File: config.mk
export PLATFORM = asap7
export DESIGN_NAME = buster_shot_ctrl
export DESIGN_NICKNAME = d
export VERILOG_FILES = /design/src/rtl/buster_pkg.sv /design/src/rtl/buster_shot_ctrl_slot.sv /design/src/rtl/buster_shot_ctrl.sv
export SDC_FILE = /design/constraint.sdc
export NUM_CORES = 1
export LEC_CHECK = 0
export BUFFER_PORTS_ARGS = -buffer_cell BUFx4_ASAP7_75t_R
export CAP_MARGIN = 20
export CORE_UTILIZATION = 30
export CORNER = TC
export DETAILED_ROUTE_END_ITERATION = 8
export GPL_TIMING_DRIVEN = 0
export PLACE_DENSITY = 0.59
export REMOVE_ABC_BUFFERS = 1
export SYNTH_ARGS = -nofsm -noshare
export SYNTH_HDL_FRONTEND = slang
export SYNTH_SLANG_ARGS = --single-unit
File: constraint.sdc
# times in ps, capacitances in fF
create_clock -name frame_clk -period 408 [get_ports frame_clk]
set_input_delay 40.8 -clock frame_clk [delete_from_list [all_inputs] [get_ports frame_clk]]
set_output_delay 40.8 -clock frame_clk [all_outputs]
set_load 1 [all_outputs]
File: src/rtl/buster_pkg.sv
// Shared types and constants for the player shot manager.
// Slot states, hitbox/muzzle/charge constants and small saturating helpers.
package buster_pkg;

  typedef enum logic [1:0] {
    IDLE  = 2'd0,
    FLY_R = 2'd1,
    FLY_L = 2'd2
  } slot_state_t;

  localparam int HITBOX_W      = 18;
  localparam int MUZZLE_DX     = 31;
  localparam int CHARGE_THRESH = 32;

  // Positions are 10-bit screen coordinates; saturate rather than wrap.
  function automatic logic [9:0] sat_add10(input logic [9:0] a, input logic [9:0] b);
    logic [10:0] s;
    s = {1'b0, a} + {1'b0, b};
    return s[10] ? 10'h3FF : s[9:0];
  endfunction

  function automatic logic overlaps(input logic [9:0] x, input logic [9:0] ex);
    return ({1'b0, x} >= {1'b0, ex}) && ({1'b0, x} <= ({1'b0, ex} + 11'(HITBOX_W)));
  endfunction

endpackage

File: src/rtl/buster_shot_ctrl_slot.sv
// One shot slot: state, position, per-frame move and screen-edge retire.
//   state | meaning
//   IDLE  | slot free, x/y hold last values
//   FLY_R | shot moving right
//   FLY_L | shot moving left
module buster_slot
  import buster_pkg::*;
#(
  parameter int SHOT_SPEED = 6,
  parameter int SCREEN_MAX = 639,
  parameter int SHOT_W     = 8
) (
  input  logic       clk,
  input  logic       rst,
  input  logic       i_spawn,
  input  logic       i_spawn_left,
  input  logic       i_spawn_fast,
  input  logic [9:0] i_spawn_x,
  input  logic [9:0] i_spawn_y,
  input  logic       i_hit,
  output logic [9:0] o_x,
  output logic [9:0] o_y,
  output logic       o_active,
  output logic       o_active_nx,
  output logic       o_fast
);

  localparam logic [9:0] STEP_N = 10'(SHOT_SPEED);
  localparam logic [9:0] STEP_F = 10'(2 * SHOT_SPEED);
  localparam logic [9:0] RMAX_N = 10'(SCREEN_MAX - SHOT_SPEED - SHOT_W);
  localparam logic [9:0] RMAX_F = 10'(SCREEN_MAX - 2 * SHOT_SPEED - SHOT_W);

  slot_state_t r_state, w_state_nx;
  logic [9:0]  r_x, r_y, w_x_nx, w_y_nx;
  logic [9:0]  w_step, w_rmax;
  logic        r_fast, w_fast_nx;

  assign w_step = r_fast ? STEP_F : STEP_N;
  assign w_rmax = r_fast ? RMAX_F : RMAX_N;

  // Edge checks run before the move so x never leaves 0..SCREEN_MAX.
  always_comb begin
    w_state_nx = r_state;
    w_x_nx     = r_x;
    w_y_nx     = r_y;
    w_fast_nx  = r_fast;
    if (i_hit) begin
      w_state_nx = IDLE;
    end else begin
      case (r_state)
        IDLE: begin
          if (i_spawn) begin
            w_state_nx = i_spawn_left ? FLY_L : FLY_R;
            w_x_nx     = i_spawn_x;
            w_y_nx     = i_spawn_y;
            w_fast_nx  = i_spawn_fast;
          end
        end
        FLY_R: begin
          if (r_x > w_rmax) w_state_nx = IDLE;
          else              w_x_nx     = r_x + w_step;
        end
        FLY_L: begin
          if (r_x < w_step) w_state_nx = IDLE;
          else              w_x_nx     = r_x - w_step;
        end
        default: w_state_nx = IDLE;
      endcase
    end
  end

  always_ff @(posedge clk or posedge rst) begin
    if (rst) begin
      r_state <= IDLE;
      r_x     <= '0;
      r_y     <= '0;
      r_fast  <= 1'b0;
    end else begin
      r_state <= w_state_nx;
      r_x     <= w_x_nx;
      r_y     <= w_y_nx;
      r_fast  <= w_fast_nx;
    end
  end

  assign o_x         = r_x;
  assign o_y         = r_y;
  assign o_active    = (r_state != IDLE);
  assign o_active_nx = (w_state_nx != IDLE);
  assign o_fast      = r_fast & (r_state != IDLE);

endmodule

File: src/rtl/buster_shot_ctrl.sv
// Player projectile manager: fire/kill edge detect, slot allocation, hit arbitration, cooldown.
// Optional charged shots are built when BUSTER_CHARGE_EN is defined.
module buster_shot_ctrl
  import buster_pkg::*;
#(
  parameter int SHOT_SPEED = 6,
  parameter int SCREEN_MAX = 639,
  parameter int SHOT_W     = 8,
  parameter int COOLDOWN   = 8,
  parameter int MUZZLE_DY  = 12
) (
  input  logic       frame_clk,
  input  logic       reset,
  input  logic       fire,
  input  logic       facing_left,
  input  logic [9:0] sprite0xr,
  input  logic [9:0] sprite0yr,
  input  logic [9:0] enemy_x,
  input  logic       kill,
  output logic [9:0] sprite12xr,
  output logic [9:0] sprite12yr,
  output logic [9:0] sprite13xr,
  output logic [9:0] sprite13yr,
  output logic       is_shot_1,
  output logic       is_shot_2,
  output logic       shot_busy
`ifdef BUSTER_CHARGE_EN
  ,
  output logic       charged_1,
  output logic       charged_2
`endif
);

  localparam int CD_W = $clog2(COOLDOWN) + 1;

  logic            r_fire_q, r_kill_q, r_shot_busy;
  logic [CD_W-1:0] r_cooldown, w_cooldown_nx;
  logic            w_fire_press, w_kill_edge, w_trigger, w_fast, w_dir_ok;
  logic            w_spawn, w_spawn_1, w_spawn_2;
  logic [9:0]      w_spawn_x, w_spawn_y;
  logic            w_act_1, w_act_2, w_act_nx_1, w_act_nx_2, w_fast_1, w_fast_2;
  logic            w_cand_1, w_cand_2, w_hit_1, w_hit_2;

  assign w_fire_press = fire & ~r_fire_q;
  assign w_kill_edge  = kill & ~r_kill_q;

`ifdef BUSTER_CHARGE_EN
  logic [5:0] r_charge_cnt;
  logic       w_charge_rel;

  assign w_charge_rel = ~fire & r_fire_q & (r_charge_cnt >= 6'(CHARGE_THRESH));
  assign w_trigger    = w_fire_press | w_charge_rel;
  assign w_fast       = w_charge_rel;
  assign charged_1    = w_fast_1;
  assign charged_2    = w_fast_2;

  always_ff @(posedge frame_clk or posedge reset) begin
    if (reset)                      r_charge_cnt <= '0;
    else if (!fire)                 r_charge_cnt <= '0;
    else if (r_charge_cnt != 6'h3F) r_charge_cnt <= r_charge_cnt + 6'd1;
  end
`else
  assign w_trigger = w_fire_press;
  assign w_fast    = 1'b0;
`endif

  // Left-facing shots would start off-screen when the player hugs the left edge.
  assign w_dir_ok  = ~facing_left | (sprite0xr >= 10'(SHOT_W));
  assign w_spawn_x = facing_left ? (sprite0xr - 10'(SHOT_W)) : sat_add10(sprite0xr, 10'(MUZZLE_DX));
  assign w_spawn_y = sat_add10(sprite0yr, 10'(MUZZLE_DY));

  assign w_spawn   = w_trigger & (r_cooldown == '0) & w_dir_ok & (~w_act_1 | ~w_act_2);
  assign w_spawn_1 = w_spawn & ~w_act_1;
  assign w_spawn_2 = w_spawn & w_act_1 & ~w_act_2;

  // Charged shots pierce, so they never compete for a kill.
  assign w_cand_1 = w_act_1 & ~w_fast_1 & overlaps(sprite12xr, enemy_x);
  assign w_cand_2 = w_act_2 & ~w_fast_2 & overlaps(sprite13xr, enemy_x);
  assign w_hit_1  = w_kill_edge & w_cand_1;
  assign w_hit_2  = w_kill_edge & w_cand_2 & ~w_cand_1;

  always_comb begin
    w_cooldown_nx = r_cooldown;
    if (w_spawn)                 w_cooldown_nx = CD_W'(COOLDOWN - 1);
    else if (r_cooldown != '0)   w_cooldown_nx = r_cooldown - CD_W'(1);
  end

  always_ff @(posedge frame_clk or posedge reset) begin
    if (reset) begin
      r_fire_q    <= 1'b0;
      r_kill_q    <= 1'b0;
      r_cooldown  <= '0;
      r_shot_busy <= 1'b0;
    end else begin
      r_fire_q    <= fire;
      r_kill_q    <= kill;
      r_cooldown  <= w_cooldown_nx;
      r_shot_busy <= (w_act_nx_1 & w_act_nx_2) | (w_cooldown_nx != '0);
    end
  end

  buster_slot #(.SHOT_SPEED(SHOT_SPEED), .SCREEN_MAX(SCREEN_MAX), .SHOT_W(SHOT_W)) u_slot_1 (
    .clk          (frame_clk),
    .rst          (reset),
    .i_spawn      (w_spawn_1),
    .i_spawn_left (facing_left),
    .i_spawn_fast (w_fast),
    .i_spawn_x    (w_spawn_x),
    .i_spawn_y    (w_spawn_y),
    .i_hit        (w_hit_1),
    .o_x          (sprite12xr),
    .o_y          (sprite12yr),
    .o_active     (w_act_1),
    .o_active_nx  (w_act_nx_1),
    .o_fast       (w_fast_1)
  );

  buster_slot #(.SHOT_SPEED(SHOT_SPEED), .SCREEN_MAX(SCREEN_MAX), .SHOT_W(SHOT_W)) u_slot_2 (
    .clk          (frame_clk),
    .rst          (reset),
    .i_spawn      (w_spawn_2),
    .i_spawn_left (facing_left),
    .i_spawn_fast (w_fast),
    .i_spawn_x    (w_spawn_x),
    .i_spawn_y    (w_spawn_y),
    .i_hit        (w_hit_2),
    .o_x          (sprite13xr),
    .o_y          (sprite13yr),
    .o_active     (w_act_2),
    .o_active_nx  (w_act_nx_2),
    .o_fast       (w_fast_2)
  );

  assign is_shot_1 = w_act_1;
  assign is_shot_2 = w_act_2;
  assign shot_busy = r_shot_busy;

endmodule

==> reports/results.txt, run 1 <==
Worst setup SP type -> flip-flop
HPWL after DPL -> 1500 µm
Rows -> 59
Final ANT Viol Nets -> 0
CTS tree -> done
post-place setup slack -> -93.1 ps
asr flop ratio synth -> 1.00
Pint -> 777 µW
largest net degree at the start of global routing -> 30
# DRC -> 0
capture point of the worst reg-to-reg path -> u_slot_2.o_x[1]
port bufs -> 77
Worst R2R Setup Slack -> -10 ps
data arrival time of the worst path -> 466 ps
Mean Syn Cell Area -> 0.121 µm²
Final Core Density -> 0.361
vias in the first global route -> 5,835
fmax -> 2390 MHz
sequential-to-total area share from yosys stat -> 0.244
Die H -> 18.2 µm
CTS Buf Count -> 5
P_leak -> 0.0707 µW
clk sink count -> 51
first-pass GRT wire length -> 3110 µm
skew final -> 4.58 ps
Power Density -> 14,200 mW/mm²
Clock Latency Late Sink -> 62 ps
Vias -> 6,587
Synth warnings -> 1
M4 Resource Use GR -> 0.0316
HP Class -> input pin to asynchronous set/reset pin
Setup WS post-layout -> -9.55 ps
RSZ-0062 raised after global routing -> yes
area delta synth->final -> 17.8%
Primary FF master, synth -> DFFASRHQNx1
Clk pwr share -> 0.070
Net Sw Power -> 548 µW
Seq pwr share -> 0.241
post-DR wirelength/cell -> 2.27 µm
gr busiest metal -> M2
n_diodes -> 0
average vias per placed instance -> 7.34
GP Congestion -> 0.576
leading area contributor after synthesis -> DFFASRHQNx1
drt initial violations -> 135
register bit count reported by yosys -> 51
die area -> 333 µm²
delay-heaviest family, CP -> simple AND/OR/NAND/NOR gates
crit end category -> flip-flop
M2 usage -> 0.176
IO Count -> 78
max-slew violation count -> 0
Max Cap Viol -> 0
Critical path buffers and inverters -> 1
DRT Pass-1 Iters -> 4
share of cells above drive strength 1 -> 0.398
grt ovf -> 0
Slew @ Worst Pin -> 126 ps
Stages on worst setup path -> 10
critical path's largest stage delay -> 81 ps
critical path fanouts, max -> 8
Total Nets Final -> 813
core footprint -> 258 µm²
Final Hold Vio Count -> 0
die width -> 18.2 µm
Initial Util -> 0.306
CTS clock-pin slew for the worst setup and hold paths -> 32 ps
origin of the critical flop-to-flop path -> u_slot_2.o_x[3]
Synth area leaders -> DFFASRHQNx1, AO21x1, OA21x2
M3 usage in global routing -> 0.141
setup violators final -> 8
synthesized area -> 79.1 µm²
worst IR drop on VDD -> 4.04 mV
clock root buffer -> BUFx4
slew margin rel. -> 0.606
library cells used by synthesis -> 46
area share of the largest cell type after synthesis -> 0.244
Gate power share -> 0.690
non-filler cells, final -> 897
Slowest cell on crit path -> DFFASRHQNx1
status -> complete, but fails checks
clock buffer depth -> 2
failing checks -> setup timing
R2R depth -> 10
placed cells -> 853
Final Cycle Share -> 1.02
most used cell, CP -> OR4x1
hold slack -> 2.78 ps
total track usage -> 0.0736
switching share of power -> 0.413
CP Class -> flip-flop to flip-flop
CP cell instances -> BUFx6f -> OR2x2 -> AO21x1 -> AO31x2 -> OR5x1 -> OR4x1 -> OR4x1 -> AO22x2 -> NAND2x2 -> OA31x2
Routed WL -> 2030 µm
fin crit period -> 418 ps
htree depth -> 2
Syn Inst Count -> 653
Req. time, crit path -> 456 ps
Yosys cell counts (4+ instances only):
library cell and instances:
AND2x2 50, AND3x1 31, AND4x1 8, AO21x1 72
AO221x1 16, AO22x1 16, AO32x1 11, AOI211x1 7
AOI21x1 18, BUFx2 28, BUFx4f 7, BUFx6f 6
DFFASRHQNx1 51, INVx1 69, MAJx2 6, NAND2x1 37
NAND3x1 7, NOR2x1 17, OA211x2 10, OA21x2 58
OA31x2 4, OAI21x1 8, OR2x2 18, OR3x1 33
OR4x1 7, XNOR2x2 23
power by group through the flow:
stage | Combinational [µW] | Sequential (µW) | Clock, µW
floorplan | 601 | 352 | 0
finish | 914 | 319 | 92.4
CTS | 911 | 320 | 95.1
global route | 958 | 325 | 99.7
global placement | 787 | 377 | 0
detailed placement | 790 | 377 | 0
layer usage:
layer  share of wire  routed length, µm
M2              0.40                814
M3              0.47                954
M4              0.11                230
M5             0.016                 33
M6                 0                  0
M7                 0                  0
metrics by stage:
step / cell area [µm²] / power, µW / TNS (ps)
floorplan: 76.9 / 953 / -442
global placement: 88.2 / 1160 / -1466
finish: 93.2 / 1330 / -46.3
CTS: 93.0 / 1330 / -54.7
detailed placement: 88.5 / 1170 / -1467
global route: 93.2 / 1380 / -137
registers in the layout, indices dropped and copies added, names as in the netlist:
name,cells
r_fire_q,1
r_cooldown,4
u_slot_1.o_x,10
u_slot_1.o_y,10
shot_busy,1
u_slot_2.o_x,10
u_slot_1.r_state,2
u_slot_2.o_y,10
u_slot_2.r_state,2
r_kill_q,1
layout by cell type, fill, tap and decap left out, types with 3 or more instances in the layout:
master,synthesis,layout
INVx1,69,68
AO32x1,11,10
AO22x1,16,16
OR5x1,3,3
NAND2x1,37,38
AOI21x1,18,18
BUFx3,2,26
OAI21x1,8,8
OA21x2,58,58
OA22x2,3,3
AO31x2,3,3
AO221x1,16,16
OA31x2,4,4
NAND3x1,7,7
INVx2,2,3
MAJx2,6,6
OR3x1,33,33
OAI22x1,3,3
BUFx4,1,82
AO21x1,72,72
NOR2x1,17,17
BUFx2,28,4
OR4x1,7,7
TIEHIx1,1,51
OR2x2,18,18
BUFx6f,6,5
XNOR2x2,23,23
AND3x1,31,31
AND4x1,8,8
AOI211x1,7,7
DFFASRHQNx1,51,51
OA211x2,10,10
AND2x2,50,48
kinds of logic (layout without fill, tap and decap cells):
group,Yosys count,after routing,share of synthesized area
buffers and inverters,117,192,0.0951
other,1,51,0.000553
AO/OA/AOI/OAI,240,240,0.353
XOR/XNOR,24,24,0.0487
adder cells (fa/ha/maj),6,6,0.00995
AND/OR/NAND/NOR,214,215,0.248
flip-flops,51,51,0.244
what timing repair did:
action	CTS	global route
gates resized for setup	3	0
hold buffers	4	0
endpoints found under the hold margin	2	0
gates cloned	1	0
setup buffers	29	2
pin swaps	7	0
setup endpoints to repair	21	13
layout make-up:
cell class	instances	area (µm²)
Timing Repair Buffer	113	11.5
Clock inverter	2	0.423
Tap cell	118	3.44
Inverter	71	3.15
Tie cell	51	2.23
Sequential cell	51	19.3
Multi-Input combinational cell	485	52.4
Fill cell	1327	165
Clock buffer	6	0.714
worst max path at each step:
stage	start	endpoint	slack (ps)
final	u_slot_2.o_x[3]	u_slot_2.o_x[1]	-10
after detailed placement	enemy_x[1]	u_slot_1.o_x[2]	-93
after global routing	u_slot_2.o_x[3]	u_slot_2.o_x[1]	-19
after floorplan	u_slot_2.o_x[3]	u_slot_2.o_x[1]	-36
after global placement	enemy_x[1]	u_slot_1.o_x[2]	-93
after CTS	u_slot_2.o_x[3]	u_slot_2.o_x[1]	-10
Note: power is estimated with default switching activity, not from simulation.
==> inputs of run 2 (changes only) <==
CAP_MARGIN = not set   (was 20)
SETUP_SLACK_MARGIN = 2.0   (was not set)
==> reports/results.txt, run 2 (synthesis results as in run 1) <==
P_leak -> 0.0708 µW
skew final -> 4.58 ps
max-slew violation count -> 0
Final Cycle Share -> 1.02
post-DR wirelength/cell -> 2.26 µm
critical path launch point -> u_slot_2.o_x[3]
vias in the first global route -> 5,837
HP Class -> input pin to asynchronous set/reset pin
HPWL after DPL -> 1500 µm
Worst setup SP type -> flip-flop
crit end category -> flip-flop
switching share of power -> 0.413
Final Core Density -> 0.361
Routed WL -> 2030 µm
Power Density -> 14,200 mW/mm²
die area -> 333 µm²
fin crit period -> 418 ps
drt initial violations -> 145
clk sink count -> 51
Setup WS post-layout -> -9.85 ps
htree depth -> 2
share of cells above drive strength 1 -> 0.399
RSZ-0062 raised after global routing -> yes
placed cells -> 853
critical path's largest stage delay -> 82 ps
area delta synth->final -> 17.9%
Slew @ Worst Pin -> 126 ps
Clk pwr share -> 0.070
Clock Latency Late Sink -> 62 ps
Gate power share -> 0.691
setup violators final -> 9
clock buffer depth -> 2
origin of the critical flop-to-flop path -> u_slot_2.o_x[3]
Final Hold Vio Count -> 0
port bufs -> 77
Vias -> 6,610
n_diodes -> 0
Pint -> 779 µW
Final ANT Viol Nets -> 0
IO Count -> 78
most used cell, CP -> OR4x1
Req. time, crit path -> 457 ps
most common cell after layout, fill and taps aside -> BUFx4
CP Class -> flip-flop to flip-flop
status -> complete, but fails checks
Max Cap Viol -> 0
Rows -> 59
CP cell instances -> BUFx6f -> OR2x2 -> AO21x1 -> AO31x2 -> OR5x1 -> OR4x1 -> OR4x1 -> AO22x2 -> NAND2x2 -> OA31x2
CTS Buf Count -> 5
DRT Pass-1 Iters -> 4
failing checks -> setup timing
grt ovf -> 0
Total Nets Final -> 814
GP Congestion -> 0.576
data arrival time of the worst path -> 466 ps
Die H -> 18.2 µm
Worst R2R Setup Slack -> -10 ps
core footprint -> 258 µm²
Seq pwr share -> 0.240
largest net degree at the start of global routing -> 30
Net Sw Power -> 549 µW
Initial Util -> 0.306
worst IR drop on VDD -> 4.04 mV
fmax -> 2390 MHz
CTS clock-pin slew for the worst setup and hold paths -> 32 ps
die width -> 18.2 µm
# DRC -> 0
capture point of the worst reg-to-reg path -> u_slot_2.o_x[1]
total track usage -> 0.0736
critical path fanouts, max -> 8
slew margin rel. -> 0.606
most frequent cells in the layout -> BUFx4, AO21x1, INVx1
clock root buffer -> BUFx4
delay-heaviest family, CP -> simple AND/OR/NAND/NOR gates
post-place setup slack -> -93.1 ps
non-filler cells, final -> 898
CTS tree -> done
R2R depth -> 10
Critical path buffers and inverters -> 1
Slowest cell on crit path -> DFFASRHQNx1
first-pass GRT wire length -> 3110 µm
average vias per placed instance -> 7.36
run 2: area by class of cell:
| type | count | area, µm² |
|---|---|---|
| clock inverter | 2 | 0.423 |
| clock buffer | 6 | 0.714 |
| timing repair buffer | 114 | 11.6 |
| tap | 118 | 3.44 |
| multi-input combinational | 485 | 52.4 |
| fill | 1328 | 165 |
| sequential | 51 | 19.3 |
| tie | 51 | 2.23 |
| inverter | 71 | 3.15 |
run 2: what timing repair did:
action,CTS,global route
pin swaps,7,0
endpoints found under the setup margin,21,17
gates cloned,1,0
setup buffers,29,3
resized for setup,3,0
hold buffers,4,0
hold endpoints to repair,2,0
run 2: power groups by stage:
| stage | combinational (µW) | clock [µW] | sequential [µW] |
|---|---|---|---|
| after floorplan | 601 | 0 | 352 |
| after global placement | 787 | 0 | 377 |
| after detailed placement | 790 | 0 | 377 |
| after CTS | 911 | 95.1 | 320 |
| after global routing | 961 | 99.7 | 324 |
| final | 917 | 92.6 | 318 |
run 2: layer usage:
| metal | vias to the layer above | global-route usage | routed length (µm) |
|---|---|---|---|
| M1 | 2524 | - | - |
| M2 | 3706 | 0.176 | 811 |
| M3 | 350 | 0.141 | 953 |
| M4 | 30 | 0.0316 | 234 |
| M5 | 0 | 0.0112 | 32 |
| M6 | 0 | 0 | 0 |
| M7 | - | 0 | 0 |
run 2: worst max path at each step:
stage	endpoint	slack [ps]	cells past startpoint
2_1_floorplan	u_slot_2.o_x[1]	-36	9
3_3_place_gp	u_slot_1.o_x[2]	-93	10
3_5_place_dp	u_slot_1.o_x[2]	-93	10
4_1_cts	u_slot_2.o_x[1]	-10	10
5_1_grt	u_slot_2.o_x[1]	-19	10
6_report	u_slot_2.o_x[1]	-10	10
run 2: through the flow:
stage          hold slack, ps  total power [µW]  TNS [ps]  instance area (µm²)
2_1_floorplan            30.4               953      -442                 76.9
3_3_place_gp             54.0              1160     -1466                 88.2
3_5_place_dp             54.0              1170     -1467                 88.5
4_1_cts                  6.12              1330     -54.7                 93.0
5_1_grt                  1.89              1380      -137                 93.3
6_report                 2.74              1330     -49.6                 93.3
==> inputs of run 3 (changes only) <==
GPL_TIMING_DRIVEN = not set   (was 0)
==> reports/results.txt, run 3 (synthesis results as in run 1) <==
status -> complete, no violations
# resized after CTS -> 0
Initial Util -> 0.306
vias in the first global route -> 6,021
hold path start -> sprite0yr[2]
clk sink count -> 51
Max Cap Viol -> 0
Final ANT Viol Nets -> 0
Slew @ Worst Pin -> 254 ps
Setup TNS Final -> 0 ps
GP Congestion -> 0.590
HP Class -> input pin to flip-flop
drt initial violations -> 155
# DRC -> 0
area delta synth->final -> 21.0%
largest net degree at the start of global routing -> 52
port bufs -> 77
fmax -> 2520 MHz
core footprint -> 258 µm²
origin of the critical flop-to-flop path -> u_slot_1.o_x[1]
first-pass GRT wire length -> 3120 µm
RSZ-0062 raised after global routing -> no
Power Density -> 14,100 mW/mm²
HPWL after DPL -> 1640 µm
share of cells above drive strength 1 -> 0.421
CTS clock-pin slew for the worst setup and hold paths -> 31 ps
crit end category -> flip-flop
htree depth -> 2
Final Core Density -> 0.371
die width -> 18.2 µm
CTS tree -> done
Routed WL -> 2050 µm
Final Hold Vio Count -> 0
Setup WS post-layout -> 11.0 ps
Final Cycle Share -> 0.973
skew final -> 4.76 ps
critical path launch point -> u_slot_1.o_x[1]
CTS Buf Count -> 5
Vias -> 6,746
average vias per placed instance -> 7.25
most common cell after layout, fill and taps aside -> BUFx4
Rows -> 59
most frequent cells in the layout -> BUFx4, AO21x1, INVx1
slew margin rel. -> 0.206
Req. time, crit path -> 454 ps
P_leak -> 0.0741 µW
max-slew violation count -> 0
post-place setup slack -> 0.987 ps
die area -> 333 µm²
placed cells -> 909
Clock Latency Late Sink -> 62 ps
total track usage -> 0.0738
worst IR drop on VDD -> 4.62 mV
DRT Pass-1 Iters -> 4
data arrival time of the worst path -> 443 ps
Worst setup SP type -> flip-flop
post-DR wirelength/cell -> 2.20 µm
clock buffer depth -> 2
critical path fanouts, max -> 8
setup violators final -> 0
fin crit period -> 397 ps
clock root buffer -> BUFx4
non-filler cells, final -> 930
n_diodes -> 0
CP Class -> flip-flop to flip-flop
Total Nets Final -> 846
Die H -> 18.2 µm
grt ovf -> 0
IO Count -> 78
==> run 3: power by group <==
group | switching [µW] | internal (µW) | total, µW | leakage [µW]
Combinational | 441 | 521 | 962 | 0.0638
Sequential | 57.3 | 242 | 299 | 0.00906
Clock | 54.5 | 36.1 | 90.7 | 0.00117
==> run 3: metal layers <==
metal | GRT usage | vias up | routed length [µm]
M3 | 0.142 | 400 | 948
M6 | 0 | 0 | 0
M5 | 0.0121 | 0 | 30
M2 | 0.175 | 3724 | 824
M4 | 0.0321 | 34 | 244
M7 | 0 | - | 0
M1 | - | 2588 | -
==> run 3: critical path: stages, from the launching register on <==
cell	delay, ps
DFFASRHQNx1	84
AO22x1	36
OA211x2	37
OA22x2	26
AO21x1	22
AO222x2	43
AOI21x1	20
AO22x2	40
BUFx6f	25
AO31x2	20
OA31x2	27
==> run 3: worst paths after layout <==
check / endpoint / slack, ps / depth (start not counted)
max: u_slot_2.o_x[1] / 11 / 10
min: u_slot_2.o_y[2] / 16 / 3
max reg2reg: u_slot_2.o_x[1] / 11 / 10
min reg2reg: u_slot_2.o_y[2] / 59 / 1
max in group asynchronous: u_slot_2.o_x[7] / 320 / 2
min in group asynchronous: u_slot_1.o_y[4] / 30 / 2
==> run 3: through the flow <==
stage	cell area, µm²	hold slack (ps)	total power [µW]
2_1_floorplan	76.9	30.4	953
5_1_grt	95.7	14.4	1410
4_1_cts	95.0	13.6	1340
6_report	95.7	16.1	1350
3_5_place_dp	93.5	54.0	1250
3_3_place_gp	93.5	54.1	1250
==> run 3: cell type report <==
type / count / area [µm²]
clock buffers: 6 / 0.714
flip-flops and latches: 51 / 19.3
repair buffers: 146 / 14.1
clock inverters: 2 / 0.423
tie cells: 51 / 2.23
inverters: 71 / 3.15
fillers: 1335 / 162
well taps: 118 / 3.44
multi-input cells: 485 / 52.3
==> run 3: what timing repair did <==
action / CTS / global route
gates cloned: 0 / 1
endpoints found under the hold margin: 2 / 0
endpoints found under the setup margin: 1 / 11
hold buffers: 4 / 0
setup buffers: 1 / 7
pin swaps: 0 / 9
